## src/rtl/frac_feeder_pkg.sv

```systemverilog
// frac_feeder_pkg
//   Shared definitions for the frac_search block feeder: geometry of the
//   8x8 pixel block, result field widths, play/wait phase lengths, the
//   feeder state encoding and the row-buffer slot helpers.
package frac_feeder_pkg;

   localparam int ROWS     = 8;
   localparam int PIX_W    = 8;
   localparam int ROW_W    = ROWS * PIX_W;   // 64
   localparam int SAD_W    = 12;
   localparam int MV_W     = 3;
   localparam int PLAY_LEN = 8;
   localparam int WAIT_LEN = 2;

   // 16 beats per block: 8 cur rows followed by 8 org rows
   localparam int BEATS  = 2 * ROWS;
   localparam int BEAT_W = $clog2(BEATS);
   // play counter runs k = 0 .. PLAY_LEN+WAIT_LEN-1
   localparam int K_W    = $clog2(PLAY_LEN + WAIT_LEN);
   // org pixels presented to frac_search are bits [55:8] of an org row
   localparam int ORG_W  = ROW_W - 2 * PIX_W;

   localparam logic [BEAT_W-1:0] BEAT_LAST   = BEAT_W'(BEATS - 1);
   localparam logic [K_W-1:0]    K_PLAY_LAST = K_W'(PLAY_LEN - 1);
   localparam logic [K_W-1:0]    K_WAIT_LAST = K_W'(PLAY_LEN + WAIT_LEN - 1);
   localparam logic [K_W-1:0]    K_ORG_FIRST = K_W'(2);

   typedef enum logic [1:0] {
      ST_LOAD = 2'd0,
      ST_PLAY = 2'd1,
      ST_WAIT = 2'd2,
      ST_DONE = 2'd3
   } state_t;

   // buffer slot holding cur row k
   function automatic logic [BEAT_W-1:0] cur_slot(input logic [K_W-1:0] k);
      return BEAT_W'(k);
   endfunction

   // buffer slot holding org row k-1 (org rows live in slots ROWS..BEATS-1)
   function automatic logic [BEAT_W-1:0] org_slot(input logic [K_W-1:0] k);
      return BEAT_W'(ROWS) + BEAT_W'(k) - BEAT_W'(1);
   endfunction

endpackage

```

## src/rtl/frac_feeder_block_row_buffer.sv

```systemverilog
// block_row_buffer
//   16 x 64-bit register file holding one block (cur rows in slots 0-7,
//   org rows in slots 8-15). One synchronous write port, two asynchronous
//   read ports. Contents are deliberately not reset.
// Ports:
//   clk         system clock
//   i_we        write enable (one accepted beat)
//   i_waddr     write slot (beat index)
//   i_wdata     row written
//   i_cur_addr  read slot for the cur row
//   o_cur_row   cur row read data
//   i_org_addr  read slot for the org row
//   o_org_row   org row read data
module block_row_buffer
   import frac_feeder_pkg::*;
(
   input  logic              clk,
   input  logic              i_we,
   input  logic [BEAT_W-1:0] i_waddr,
   input  logic [ROW_W-1:0]  i_wdata,
   input  logic [BEAT_W-1:0] i_cur_addr,
   output logic [ROW_W-1:0]  o_cur_row,
   input  logic [BEAT_W-1:0] i_org_addr,
   output logic [ROW_W-1:0]  o_org_row
);

   logic [ROW_W-1:0] r_mem [BEATS];

   always_ff @(posedge clk) begin
      if (i_we) begin
         r_mem[i_waddr] <= i_wdata;
      end
   end

   assign o_cur_row = r_mem[i_cur_addr];
   assign o_org_row = r_mem[i_org_addr];

endmodule

```

## src/rtl/frac_feeder.sv

```systemverilog
// frac_feeder
//   Collects one 8x8 block (8 cur rows + 8 org rows) from an upstream
//   valid/ready row stream, replays it to frac_search over 8 cycles, waits
//   out the 2-cycle search/accumulate tail, captures the SAD and QPEL
//   vector and holds them on a valid/ready result port.
// Ports:
//   clk, reset                  clock, synchronous active-high reset
//   in_valid/in_ready/in_data   upstream row beats (pixel 0 in [7:0])
//   fs_ready                    frac_search ready (high for the 8 play cycles)
//   fs_cur_pix                  cur row k during play, else 0
//   fs_org_pix                  org row k-1 bits [55:8] for k>=2, else 0
//   fs_sad, fs_mvx, fs_mvy      frac_search result inputs
//   res_valid/res_ready         result handshake
//   res_sad, res_mvx, res_mvy   captured result
module frac_feeder
   import frac_feeder_pkg::*;
(
   input  logic             clk,
   input  logic             reset,
   input  logic             in_valid,
   output logic             in_ready,
   input  logic [ROW_W-1:0] in_data,
   output logic             fs_ready,
   output logic [ROW_W-1:0] fs_cur_pix,
   output logic [ORG_W-1:0] fs_org_pix,
   input  logic [SAD_W-1:0] fs_sad,
   input  logic [MV_W-1:0]  fs_mvx,
   input  logic [MV_W-1:0]  fs_mvy,
   output logic             res_valid,
   input  logic             res_ready,
   output logic [SAD_W-1:0] res_sad,
   output logic [MV_W-1:0]  res_mvx,
   output logic [MV_W-1:0]  res_mvy
);

   state_t            r_state;
   logic [BEAT_W-1:0] r_beat;
   logic [K_W-1:0]    r_k;
   logic              r_in_ready;
   logic              r_fs_ready;
   logic              r_res_valid;
   logic [SAD_W-1:0]  r_res_sad;
   logic [MV_W-1:0]   r_res_mvx;
   logic [MV_W-1:0]   r_res_mvy;

   logic              w_accept;
   logic [ROW_W-1:0]  w_cur_row;
   logic [ROW_W-1:0]  w_org_row;
   logic              w_unused_org;

   // r_in_ready mirrors "state == LOAD", so only LOAD can accept beats
   assign w_accept = in_valid && r_in_ready;

   block_row_buffer u_buf (
      .clk        (clk),
      .i_we       (w_accept),
      .i_waddr    (r_beat),
      .i_wdata    (in_data),
      .i_cur_addr (cur_slot(r_k)),
      .o_cur_row  (w_cur_row),
      .i_org_addr (org_slot(r_k)),
      .o_org_row  (w_org_row)
   );

   always_ff @(posedge clk) begin
      if (reset) begin
         r_state     <= ST_LOAD;
         r_beat      <= '0;
         r_k         <= '0;
         r_in_ready  <= 1'b1;
         r_fs_ready  <= 1'b0;
         r_res_valid <= 1'b0;
         r_res_sad   <= '0;
         r_res_mvx   <= '0;
         r_res_mvy   <= '0;
      end else begin
         unique case (r_state)
            ST_LOAD: begin
               if (w_accept) begin
                  r_beat <= r_beat + 1'b1;
                  if (r_beat == BEAT_LAST) begin
                     r_state    <= ST_PLAY;
                     r_in_ready <= 1'b0;
                     r_fs_ready <= 1'b1;
                     r_k        <= '0;
                  end
               end
            end
            ST_PLAY: begin
               r_k <= r_k + 1'b1;
               if (r_k == K_PLAY_LAST) begin
                  r_state    <= ST_WAIT;
                  r_fs_ready <= 1'b0;
               end
            end
            ST_WAIT: begin
               r_k <= r_k + 1'b1;
               // frac_search result is valid on the last wait cycle
               if (r_k == K_WAIT_LAST) begin
                  r_state     <= ST_DONE;
                  r_k         <= '0;
                  r_res_valid <= 1'b1;
                  r_res_sad   <= fs_sad;
                  r_res_mvx   <= fs_mvx;
                  r_res_mvy   <= fs_mvy;
               end
            end
            ST_DONE: begin
               if (res_ready) begin
                  r_state     <= ST_LOAD;
                  r_beat      <= '0;
                  r_in_ready  <= 1'b1;
                  r_res_valid <= 1'b0;
               end
            end
         endcase
      end
   end

   assign in_ready   = r_in_ready;
   assign fs_ready   = r_fs_ready;
   assign fs_cur_pix = r_fs_ready ? w_cur_row : '0;
   // org row k-1 only exists from k=2 on; earlier play cycles present zero
   assign fs_org_pix = (r_fs_ready && (r_k >= K_ORG_FIRST))
                       ? w_org_row[ROW_W-PIX_W-1:PIX_W] : '0;
   assign w_unused_org = ^{w_org_row[ROW_W-1:ROW_W-PIX_W], w_org_row[PIX_W-1:0]};

   assign res_valid = r_res_valid;
   assign res_sad   = r_res_sad;
   assign res_mvx   = r_res_mvx;
   assign res_mvy   = r_res_mvy;

endmodule
```

## config.mk

```make
export PLATFORM = asap7
export DESIGN_NAME = frac_feeder
export DESIGN_NICKNAME = d
export VERILOG_FILES = /design/src/rtl/frac_feeder_pkg.sv /design/src/rtl/frac_feeder_block_row_buffer.sv /design/src/rtl/frac_feeder.sv
export SDC_FILE = /design/constraint.sdc
export NUM_CORES = 1
export LEC_CHECK = 0
export BUFFER_PORTS_ARGS = -buffer_cell BUFx2_ASAP7_75t_R
export CAP_MARGIN = 5
export CORE_UTILIZATION = 55
export CORNER = BC
export DETAILED_ROUTE_END_ITERATION = 7
export PLACE_DENSITY = 0.75
export RECOVER_POWER = 50
export SLEW_MARGIN = 20
export SYNTH_ARGS = -nofsm -noshare
export SYNTH_HDL_FRONTEND = slang
export SYNTH_SLANG_ARGS = --single-unit
```

## constraint.sdc

```tcl
# times in ps, capacitances in fF
create_clock -name clk -period 480 [get_ports clk]
set_input_delay 24 -clock clk [delete_from_list [all_inputs] [get_ports clk]]
set_output_delay 24 -clock clk [all_outputs]
set_load 1 [all_outputs]
```

* Yosys cells after proc, flatten, opt, wreduce, memory -nomap -nowiden *
Memory sizes are Yosys's and may differ from the RTL's. A register that Yosys moved wholly into a read port is not among the register bits.
Cells that the tools add are included.

word-level totals
  RAM bits = 1024
  bits in registers = 31
  bits of input ports = 86
  memories kept = 1
  word-level logic and storage cells = 70

cells by class
  equal/unequal tests = 11
  reductions and logical operators = 14
  $lt $le $gt $ge = 1
  add/subtract/negate cells = 4
  multiplexer cells = 30

memory list
  name         words  width  rd ports  clocked after memory_dff  write ports  RTL line                            source
  u_buf.r_mem  16     64     2         1                         1            frac_feeder_block_row_buffer.sv:27  logic [ROW_W-1:0] r_mem [BEATS];

operator list
  operator                                             count
  two-way mux 64 bit                                   1
  two-way mux 48 bit                                   1
  two-way mux 4 bit                                    7
  case mux 4 bit (3 select lines)                      1
  two-way mux 1 bit                                    10
  two-way mux 2 bit                                    5
  AND reduction 3 bit                                  3
  adder 4 x 1 -> 4 bit, second input constant          2
  equality test 4 bit, second input constant           2
  inequality test 2 bit, second input constant         4
  case mux 2 bit (4 select lines)                      1
  case mux 4 bit (2 select lines)                      1
  AND reduction 4 bit                                  2
  case mux 1 bit (2 select lines)                      3
  nonzero test 2 bit                                   3
  AND reduction 5 bit                                  1
  adder 4 bit, first input constant                    1
  equality test 2 bit, second input constant           2
  equality test 4 x 3 -> 1 bit, second input constant  1
  >= comparator 4 x 2 -> 1 bit, second input constant  1
  subtractor 4 x 1 -> 4 bit, second input constant     1
  nonzero test 3 bit                                   1
  equality test 2 x 1 -> 1 bit, second input constant  1
  logical AND 1 bit                                    2
  3 further kinds                                      3

* Longest topological paths before layout *
Gate-level depths: netlist of the first run.

  depth after elaboration = 6
  mapped depth = 8
  mapped depth without buffers = 5

* Hierarchy *
From an unflattened synthesis of the first run, not the netlist that was laid out.

second synthesis, totals
  cell total of the unflattened synthesis = 7035
  area, all modules = 854.913 um^2

by module, submodules not included
  module            area each (um^2)  times used  cells each
  block_row_buffer  821.714           1           6734
  frac_feeder       33.199            1           301

* Worst setup path before layout of the first run *
OpenSTA, ideal clock, no wires.

  path kind = flip-flop to output port
  from = reg r_k[2]
  to = out fs_org_pix[27]
  path slack = 278.3 ps
  cell stages (with the launch flop) = 8
  arrival time = 177.7 ps
  required time = 456.0 ps
  cells stage by stage = DFFHQNx1 > BUFx3 > NOR2x1 > BUFx2 > BUFx2 > AO221x1 > AOI211x1 > AO32x1

on the way
  word-level cells in the longest chain between the ends = 4

RTL lines
  what                       RTL line               source
  start: declaration         frac_feeder.sv:38      logic [K_W-1:0] r_k;
  start signal: assignment   frac_feeder.sv:90      r_k <= r_k + 1'b1;
  start signal: assignment   frac_feeder.sv:97      r_k <= r_k + 1'b1;
  adder 4 bit                frac_feeder_pkg.sv:42  return BEAT_W'(ROWS) + BEAT_W'(k) - BEAT_W'(1);
  subtractor 4 x 1 -> 4 bit  frac_feeder_pkg.sv:42
  memory (16 x 64 bit)       n/a
  two-way mux 48 bit (*)     frac_feeder.sv:125     ? w_org_row[ROW_W-PIX_W-1:PIX_W] : '0;
  end: declaration           frac_feeder.sv:25      output logic [ORG_W-1:0] fs_org_pix,

Mark *: on every way between the ends. The rest lies on a longest branch, timed or not.

==> impl_metrics.csv, run 1 <==
group,metric,value,unit
drt,drtIter0Drc,1945,
setup_path,cp_common_cell,"BUFx24",
timing,rsz0062_at_grt,"false",
timing,min_period,528.7,ps
setup_path,rrSetupSlack,18,ps
power_and_ir_drop,irDropWorstVdd,4458,µV
min_path,worstHoldPathType,"input pin to flop",
final_layout,syn2layout_area_growth,4.694,%
setup_path,crit_slowest_cell,"DFFHQNx3",
drt,antenna_left,0,
synthesis,yosys.area.top_type,"DFFHQNx1",
global_route,grt_use_m4,3.336,%
run_status,status,"finished with violations",
setup_path,crit_required,456,ps
timing,worst_pin_slew,558.3,ps
synthesis,syn_inst,6541,
drt,via_count,63001,
global_route,gr-usage-all-layers,15.37,%
setup_path,startpoint_type,"flop",
synthesis,ys_seq_area_share,37.92,%
setup_path,crit_family,"compound AO/OA/AOI/OAI gates",
floorplanning,die_w,40.48,µm
placement,gp_congestion,0.5799,
global_route,grt_util_m3,31.79,%
synthesis,avgSynthCellArea,0.1245,µm²
floorplanning,io_pins,219,
final_layout,multi_input_comb_area,437.7,µm²
timing,whs,6.812,ps
global_route,grt_pass1_vias,54789,
clocking,cts-root-buf,"BUFx8",
timing,fin_skew,8.203,ps
timing,max_freq,1891,MHz
power_and_ir_drop,power,8.190,mW
timing,setup_ws,-48.70,ps
final_layout,layout.nets,6757,
setup_path,slowest_delay,86,ps
timing,setup_total_negative_slack,-338.3,ps
drt,dr.pass1.iters,5,
synthesis,synth.top_cell.area_share,37.92,%
final_layout,drive_above_1_share,30.60,%
floorplanning,die_h,40.48,µm
setup_path,crit_fanout,120,
synthesis,yosysWarnings,1,
job,drv_cap,3,
synthesis,synthFlopType,"DFFHQNx1",
timing,finalHoldViolations,0,
global_route,grt_pass1_wl,32080,µm
placement,dp_hpwl,12130,µm
synthesis,synth.net_count,6627,
timing,setup_viol,9,
synthesis,netlist_area,814.4,µm²
clocking,path_clk_slew,21,ps
timing,slew-limit-headroom,-74.47,%
timing,slew_viol_final,308,
synthesis,async_reset_ff_share,0,%
drt,drc_errors,0,
global_route,grt-busiest-layer,"M2",
setup_path,crit_path_cell_trace,"BUFx24, BUFx24, OA211x2, OR3x1, AO33x2, BUFx2",
global_route,grt_max_degree,132,
setup_path,cp_data_arrival_time,505,ps
drt,wl_per_cell,3.101,µm
drt,drt_wl_total,21930,µm
global_route,grt_overflow_total,0,
setup_path,critPathKind,"flop to output port",
setup_path,worst-path-buf-inv,3,
floorplanning,die_area,0.001639,mm²
clocking,cts_buffer_depth,3,
clocking,tritoncts,"built",
final_layout,fill_cells,7499,
run_status,violations,"capacitance limit, slew limit, setup timing",
synthesis,yosys-top-cells-area,"DFFHQNx1, AO21x1, NOR2x1",
power_and_ir_drop,power_density,9606,mW/mm²
clocking,htreeDepth,2,
final_layout,seqCellArea,309.0,µm²
synthesis,yosys_register_bits,1059,
clocking,cts_buffers,55,
setup_path,cp-end-kind,"output port",
clocking,clock_latency,84,ps
floorplanning,start_util,55.25,%
synthesis,synth_cell_types,43,
power_and_ir_drop,p_leak,596.9,nW
timing,period_share,110.1,%
final_layout,n_antenna_cell,0,
synthesis,ys_top_cells_by_count,"AO21x1, DFFHQNx1, NOR2x1",
floorplanning,row_count,142,
synthesis,synth.most_common_cell,"AO21x1",
drt,routed_via_density,8.909,
placement,portBuffers,218,
clocking,cts.sinks,1059,
global_route,m2_usage,37.28,%
floorplanning,coreArea,0.001474,mm²
## worst min-delay path, cell delays in order
cell and delay (ps):
BUFx2 11, BUFx2 12, BUFx2 13, BUFx2 25, AO21x1 21
## kinds of logic (layout without fill, tap and decap cells)
kind of cell | Yosys count | after routing | synth area share [%]
flip-flops | 1059 | 1059 | 37.92
buffers and inverters | 951 | 1125 | 8.375
AND/OR/NAND/NOR | 2107 | 2108 | 22.83
XOR/XNOR | 3 | 3 | 0.06087
AO/OA/AOI/OAI | 2421 | 2421 | 30.82
## layout by cell type, fill, tap and decap left out, types with 6 or more instances in the layout
master,n
AO32x1,81
INVx1,276
BUFx16f,52
OR3x1,192
INVx3,11
BUFx3,57
AND3x1,165
AOI22x1,32
BUFx2,654
NOR2x1,808
DFFHQNx1,1053
BUFx6f,39
AO33x2,32
AO221x1,49
OAI21x1,130
AO21x2,56
AND4x1,53
AOI21x1,6
OA22x2,48
AOI211x1,48
AO21x1,1302
OA222x2,48
OA211x2,384
AND2x2,406
NAND2x1,463
OA21x2,204
BUFx12,11
## registers in the layout, summed over array words and instances (netlist names), named ones only
signal / cells
in_ready: 1
res_valid: 1
r_state: 2
u_buf.r_mem: 1024
r_beat: 4
res_mvx: 3
res_sad: 12
r_k: 4
fs_ready: 1
res_mvy: 3
## power breakdown
group          leakage (nW)  internal [mW]  switching [mW]
clock                  23.5           1.36            1.23
sequential              148           3.92           0.329
combinational           425          0.854           0.501
total                   597           6.13            2.06
## final timing paths
| kind | cells past startpoint | start | end |
|---|---|---|---|
| worst max-delay path | 6 | flop | fs_cur_pix[54] |
| worst min-delay path | 5 | in_data[11] | u_buf.r_mem[10][11] |
| worst max register to register | 7 | in_ready | u_buf.r_mem[0][33] |
| worst min register to register | 2 | u_buf.r_mem[9][61] | u_buf.r_mem[9][61] |
## timing repair
item	4_1_cts	5_1_grt
cloned	1	0
setup endpoints to repair	8	45
hold buffers	395	0
resized for setup	0	2
setup buffers	0	4
pin swaps	1	1
endpoints found under the hold margin	1059	0
## layer usage
layer  wire (µm)  up-vias
M6             2        0
M4          3123      452
M2          7702    34397
M7             0        -
M3         10640     5268
M1             -    22880
M5           461        4
## layout make-up
cell class / instances / area share [%]
multi-input combinational: 4532 / 51.33
clock buffer: 88 / 2.685
sequential: 1059 / 36.24
inverter: 283 / 1.512
tap: 356 / 1.218
timing repair buffer: 740 / 6.844
clock inverter: 14 / 0.1693
## metrics by stage
stage / cells / area [µm²] / util (%) / setup WS, ps
after CTS: 7067 / 853.5 / 57.90 / 3.946
after floorplan: 6541 / 814.4 / - / 278.3
after detailed placement: 6569 / 800.3 / 54.29 / 89.42
after global placement: 6569 / 800.3 / 54.29 / 88.47
final: 7072 / 852.6 / 57.84 / -48.70
after global routing: 7072 / 852.6 / 57.84 / 4.212
Note: power is estimated with default switching activity, not from simulation.
==> run 2: changes to the inputs <==
- CTS_BUF_LIST: not set -> BUFx8_ASAP7_75t_R BUFx16f_ASAP7_75t_R
- SYNTH_HIERARCHICAL: not set -> 1
- SYNTH_MINIMUM_KEEP_SIZE: not set -> 0
==> impl_metrics.csv, run 2 <==
group,metric,value,unit
job,drv_cap,2,
clocking,cts.sinks,1055,
final_layout,layout.nets,6899,
power_and_ir_drop,intPower,5.921,mW
setup_path,cp_data_arrival_time,495,ps
timing,finalHoldViolations,0,
final_layout,final_common_cell,"DFFHQNx1",
clocking,clock_latency,81,ps
drt,via_count,60364,
final_layout,syn2layout_area_growth,4.520,%
drt,antenna_left,0,
drt,routed_via_density,8.368,
setup_path,crit_required,456,ps
final_layout,final_util,57.98,%
run_status,violations,"capacitance limit, slew limit, setup timing",
setup_path,critPathKind,"flop to output port",
power_and_ir_drop,p_seq_share,53.1,%
drt,dr.pass1.iters,5,
power_and_ir_drop,p_sw,2.042,mW
timing,slew_viol_final,186,
drt,drt_wl_total,19390,µm
global_route,grt_overflow_total,0,
timing,worst_pin_slew,494.2,ps
floorplanning,die_area,0.001652,mm²
timing,min_period,519.2,ps
drt,drtIter0Drc,1876,
final_layout,n_antenna_cell,0,
synthesis,netlist_area,821.2,µm²
global_route,grt_pass1_wl,28960,µm
setup_path,crit_fanout,112,
global_route,grt_pass1_vias,52718,
power_and_ir_drop,p_leak,606.6,nW
setup_path,reg2regPathDepth,8,
power_and_ir_drop,irDropWorstVdd,4203,µV
placement,dp_hpwl,11010,µm
timing,setup_ws,-39.18,ps
min_path,hold_depth,5,
run_status,status,"finished with violations",
placement,portBuffers,218,
timing,slew-limit-headroom,-54.45,%
min_path,worstHoldPathType,"input pin to flop",
power_and_ir_drop,swShare,25.64,%
final_layout,largest_reg_flops,1024,
floorplanning,row_count,142,
clocking,tritoncts,"built",
floorplanning,coreArea,0.001480,mm²
final_layout,drive_above_1_share,34.53,%
timing,setup_viol,5,
power_and_ir_drop,p_clk_share,31.2,%
drt,drc_errors,0,
placement,dp.cells,6716,
final_layout,final_cell_mix,"DFFHQNx1, NAND2x1, OA211x2",
power_and_ir_drop,power,7.964,mW
timing,period_share,108.2,%
final_layout,final_cells,7214,
timing,rsz0062_at_grt,"false",
clocking,cts-root-buf,"BUFx8",
global_route,gr-usage-all-layers,13.49,%
timing,fin_skew,7.242,ps
global_route,grt_max_degree,151,
synthesis,avgSynthCellArea,0.1223,µm²
final_layout,top_register,"u_buf/r_mem",
clocking,cts_buffers,54,
power_and_ir_drop,combPwrFrac,15.8,%
setup_path,startpoint_type,"flop",
timing,max_freq,1926,MHz
clocking,cts_buffer_depth,3,
setup_path,cp-end-kind,"output port",
power_and_ir_drop,power_density,9279,mW/mm²
floorplanning,die_h,40.64,µm
floorplanning,io_pins,219,
synthesis,yosysWarnings,33,
placement,gp_congestion,0.5599,
final_layout,fill_cells,7640,
clocking,path_clk_slew,21,ps
synthesis,synth.net_count,6803,
synthesis,syn_inst,6717,
floorplanning,die_w,40.64,µm
floorplanning,start_util,55.47,%
drt,wl_per_cell,2.688,µm
clocking,htreeDepth,2,
run 2: cell types whose count changed in the layout (fill, tap and decap cells not counted), sizes merged, moves of 70 or more:
cell   before   now
AND2      410   233
AND3      170    11
AO21     1358   900
AO32       81     1
INV       295   586
NAND2     467  1052
NOR2      811   900
OA21      204   134
OA211     384   917
OA33        0   224
OAI21     130     1
OR3       192     6
run 2: final cells by class:
class                           instances  area, µm²  area share (%)
Timing Repair Buffer                  730      59.52           6.934
Clock inverter                         32      2.741          0.3194
Clock buffer                           69      20.53           2.392
Sequential cell                      1055      307.7           35.85
Tap cell                              356      10.38           1.209
Inverter                              553      24.51           2.856
Multi-Input combinational cell       4417      432.7           50.41
Timing Repair inverter                  2     0.2333         0.02718
run 2: repair_timing:
item                                    in CTS  in global routing
resized for setup                            9                 12
endpoints found under the setup margin      36                 48
setup buffers                                0                  5
hold buffers                               389                  0
pin swaps                                    0                 13
gates cloned                                 0                  2
endpoints found under the hold margin     1055                  0
run 2: worst paths after layout:
check | startpoint | end | slack [ps]
max | r_k[1] | fs_cur_pix[54] | -39
max reg2reg | in_ready | u_buf/r_mem[11][51] | 28
min reg2reg | u_buf/r_mem[14][57] | u_buf/r_mem[14][57] | 47
min | in_data[25] | u_buf/r_mem[14][25] | 7
run 2: critical path: stages, from the launching register on:
cell	delay (ps)
DFFHQNx2	61
INVx4	29
BUFx24	32
BUFx24	20
OA211x2	73
OA33x2	30
AND2x2	16
AND2x2	15
BUFx2	16
run 2: power groups by stage:
stage,clock network (mW),registers (mW),logic [mW]
after floorplan,0,4.32,1.07
after global placement,0,4.34,1.15
after detailed placement,0,4.34,1.16
after CTS,2.49,4.23,1.25
after global routing,2.58,4.25,1.31
final,2.48,4.23,1.25
run 2: through the flow:
stage	hold WS, ps	TNS (ps)	cell area, µm²	setup WS (ps)
6_report	7.243	-156.0	858.3	-39.18
5_1_grt	2.092	0	858.3	1.740
4_1_cts	0.3251	0	860.6	6.681
3_5_place_dp	46.11	0	808.6	51.78
3_3_place_gp	46.31	0	808.6	56.29
2_1_floorplan	27.58	0	821.2	208.7
run 2: layer usage:
metal / up-vias / routed length (µm) / GRT usage, % / share of wire (%)
M1: 22983 / - / - / -
M2: 32828 / 7316 / 33.34 / 38
M3: 4204 / 9444 / 28.07 / 49
M4: 346 / 2291 / 2.268 / 12
M5: 3 / 333 / 1.702 / 1.7
M6: 0 / 3 / 0 / 0.015
M7: - / 0 / 0 / 0
==> run 3: changes to the inputs <==
- ABC_AREA: not set -> 1
==> impl_metrics.csv, run 3 <==
group,metric,value,unit
timing,period_share,96.08,%
run_status,status,"finished with violations",
timing,setup_viol,0,
final_layout,n_antenna_cell,0,
drt,route.m4.wl,2511,µm
final_layout,fill_cells,8712,
clocking,clock_latency,87,ps
drt,drtIter0Drc,1087,
final_layout,layout.nets,7856,
setup_path,crit_required,456,ps
setup_path,startpoint_type,"flop",
setup_path,rr_endpoint,"u_buf/r_mem[9][7]",
final_layout,syn2layout_area_growth,4.178,%
floorplanning,die_h,43.13,µm
synthesis,netlist_area,930.3,µm²
timing,fin_skew,11.67,ps
final_layout,final_cells,8199,
drt,dr.pass1.iters,4,
global_route,grt_pass1_wl,34040,µm
setup_path,reg2regPathDepth,8,
drt,drt_wl_total,22580,µm
drt,wl_m3,11170,µm
final_layout,seqCellArea,307.7,µm²
drt,antenna_left,0,
setup_path,crit_fanout,62,
floorplanning,die_w,43.13,µm
floorplanning,io_pins,219,
min_path,worstHoldPathType,"input pin to flop",
synthesis,yosysWarnings,33,
final_layout,final_cell_mix,"NAND2x1, AOI21x1, DFFHQNx1",
min_path,hold_depth,5,
setup_path,crit_family,"compound AO/OA/AOI/OAI gates",
timing,slew-limit-headroom,-13.02,%
timing,setup_ws,18.82,ps
drt,routed_via_density,8.254,
placement,gp_congestion,0.5635,
drt,via_count,67678,
power_and_ir_drop,irDropWorstVdd,11650,µV
placement,portBuffers,218,
synthesis,avgSynthCellArea,0.1221,µm²
floorplanning,row_count,152,
drt,wl_m2,8457,µm
setup_path,cp_data_arrival_time,437,ps
placement,dp.cells,7646,
run_status,violations,"capacitance limit, slew limit",
min_path,hp-start,"in_data[20]",
timing,slew_viol_final,96,
final_layout,largest_reg_flops,1024,
setup_path,r2r_start,"in_ready",
timing,rsz0062_at_grt,"false",
global_route,grt_max_degree,112,
clocking,tritoncts,"built",
final_layout,top_register,"u_buf/r_mem",
setup_path,crit_start,"r_k[0]",
clocking,cts-root-buf,"BUFx8",
drt,wl_per_cell,2.754,µm
global_route,gr-usage-all-layers,14.27,%
clocking,path_clk_slew,16,ps
floorplanning,start_util,55.16,%
power_and_ir_drop,p_leak,643.2,nW
power_and_ir_drop,power,15.71,mW
power_and_ir_drop,power_density,16210,mW/mm²
timing,setup_total_negative_slack,0,ps
final_layout,drive_above_1_share,23.97,%
setup_path,worst-path-buf-inv,3,
timing,worst_pin_slew,361.7,ps
synthesis,syn_inst,7621,
global_route,grt_overflow_total,0,
final_layout,final_util,57.47,%
placement,dp_hpwl,13050,µm
timing,finalHoldViolations,0,
floorplanning,die_area,0.001860,mm²
timing,max_freq,2168,MHz
global_route,grt_pass1_vias,60677,
setup_path,rrSetupSlack,91,ps
clocking,cts_buffer_depth,3,
min_path,hold_end,"u_buf/r_mem[7][20]",
placement,place_area,913.8,µm²
clocking,cts_buffers,56,
floorplanning,coreArea,0.001687,mm²
placement,post-place-ws,91.03,ps
setup_path,slowest_delay,69,ps
drt,drc_errors,0,
final_layout,multi_input_comb_area,540.5,µm²
synthesis,synth.net_count,7707,
setup_path,critPathKind,"flop to output port",
clocking,htreeDepth,2,
final_layout,final_area,969.2,µm²
clocking,cts.sinks,1055,
job,drv_cap,3,
setup_path,crit_path_cell_trace,"NOR2x1, INVx1, NAND2x2, BUFx24, AOI21x1, AOI21x1, OAI21x1, NAND2x1, NAND2x1, OA211x2, BUFx2",
final_layout,final_common_cell,"NAND2x1",
timing,min_period,461.2,ps
drt,highest_layer,"M6",
setup_path,crit_slowest_cell,"DFFHQNx3",
timing,whs,9.081,ps
setup_path,cp-end-kind,"output port",
[run 3: worst max path at each step]
stage | to | slack [ps] | depth (start not counted)
floorplan | fs_org_pix[38] | 217 | 12
global placement | fs_org_pix[37] | 91 | 12
detailed placement | fs_org_pix[37] | 91 | 12
finish | fs_org_pix[27] | 19 | 11
CTS | fs_org_pix[37] | 3 | 12
global route | fs_org_pix[43] | 6 | 12
[run 3: repair_timing]
item,CTS,global route
setup buffers,1,5
resized for setup,1,2
endpoints found under the setup margin,55,13
hold buffers,438,0
hold endpoints to repair,1052,0
[run 3: worst register-to-register path, stage by stage, from the launching register on]
cell and delay [ps]:
DFFHQNx1 37, INVx1 13, NAND2x1 20, INVx1 21, AND3x1 27, NAND2x1 131
BUFx2 87, OA21x2 33, BUFx2 13
[run 3: layer usage]
metal	up-vias	GRT usage (%)
M1	25168	-
M2	37777	35.02
M3	4356	30.00
M4	375	2.266
M5	2	1.825
M6	0	0
M7	-	0
[run 3: area by class of cell]
class | instances | area share, %
Tap cell | 381 | 1.146
Clock buffer | 83 | 2.431
Inverter | 376 | 1.825
Sequential cell | 1055 | 31.75
Clock inverter | 23 | 0.1640
Multi-Input combinational cell | 5456 | 55.77
Timing Repair Buffer | 825 | 6.917
[run 3: power breakdown]
part,internal (mW),switching [mW],total (mW)
sequential,4.05,0.418,4.46
clock,1.41,1.24,2.65
combinational,3.26,5.33,8.59
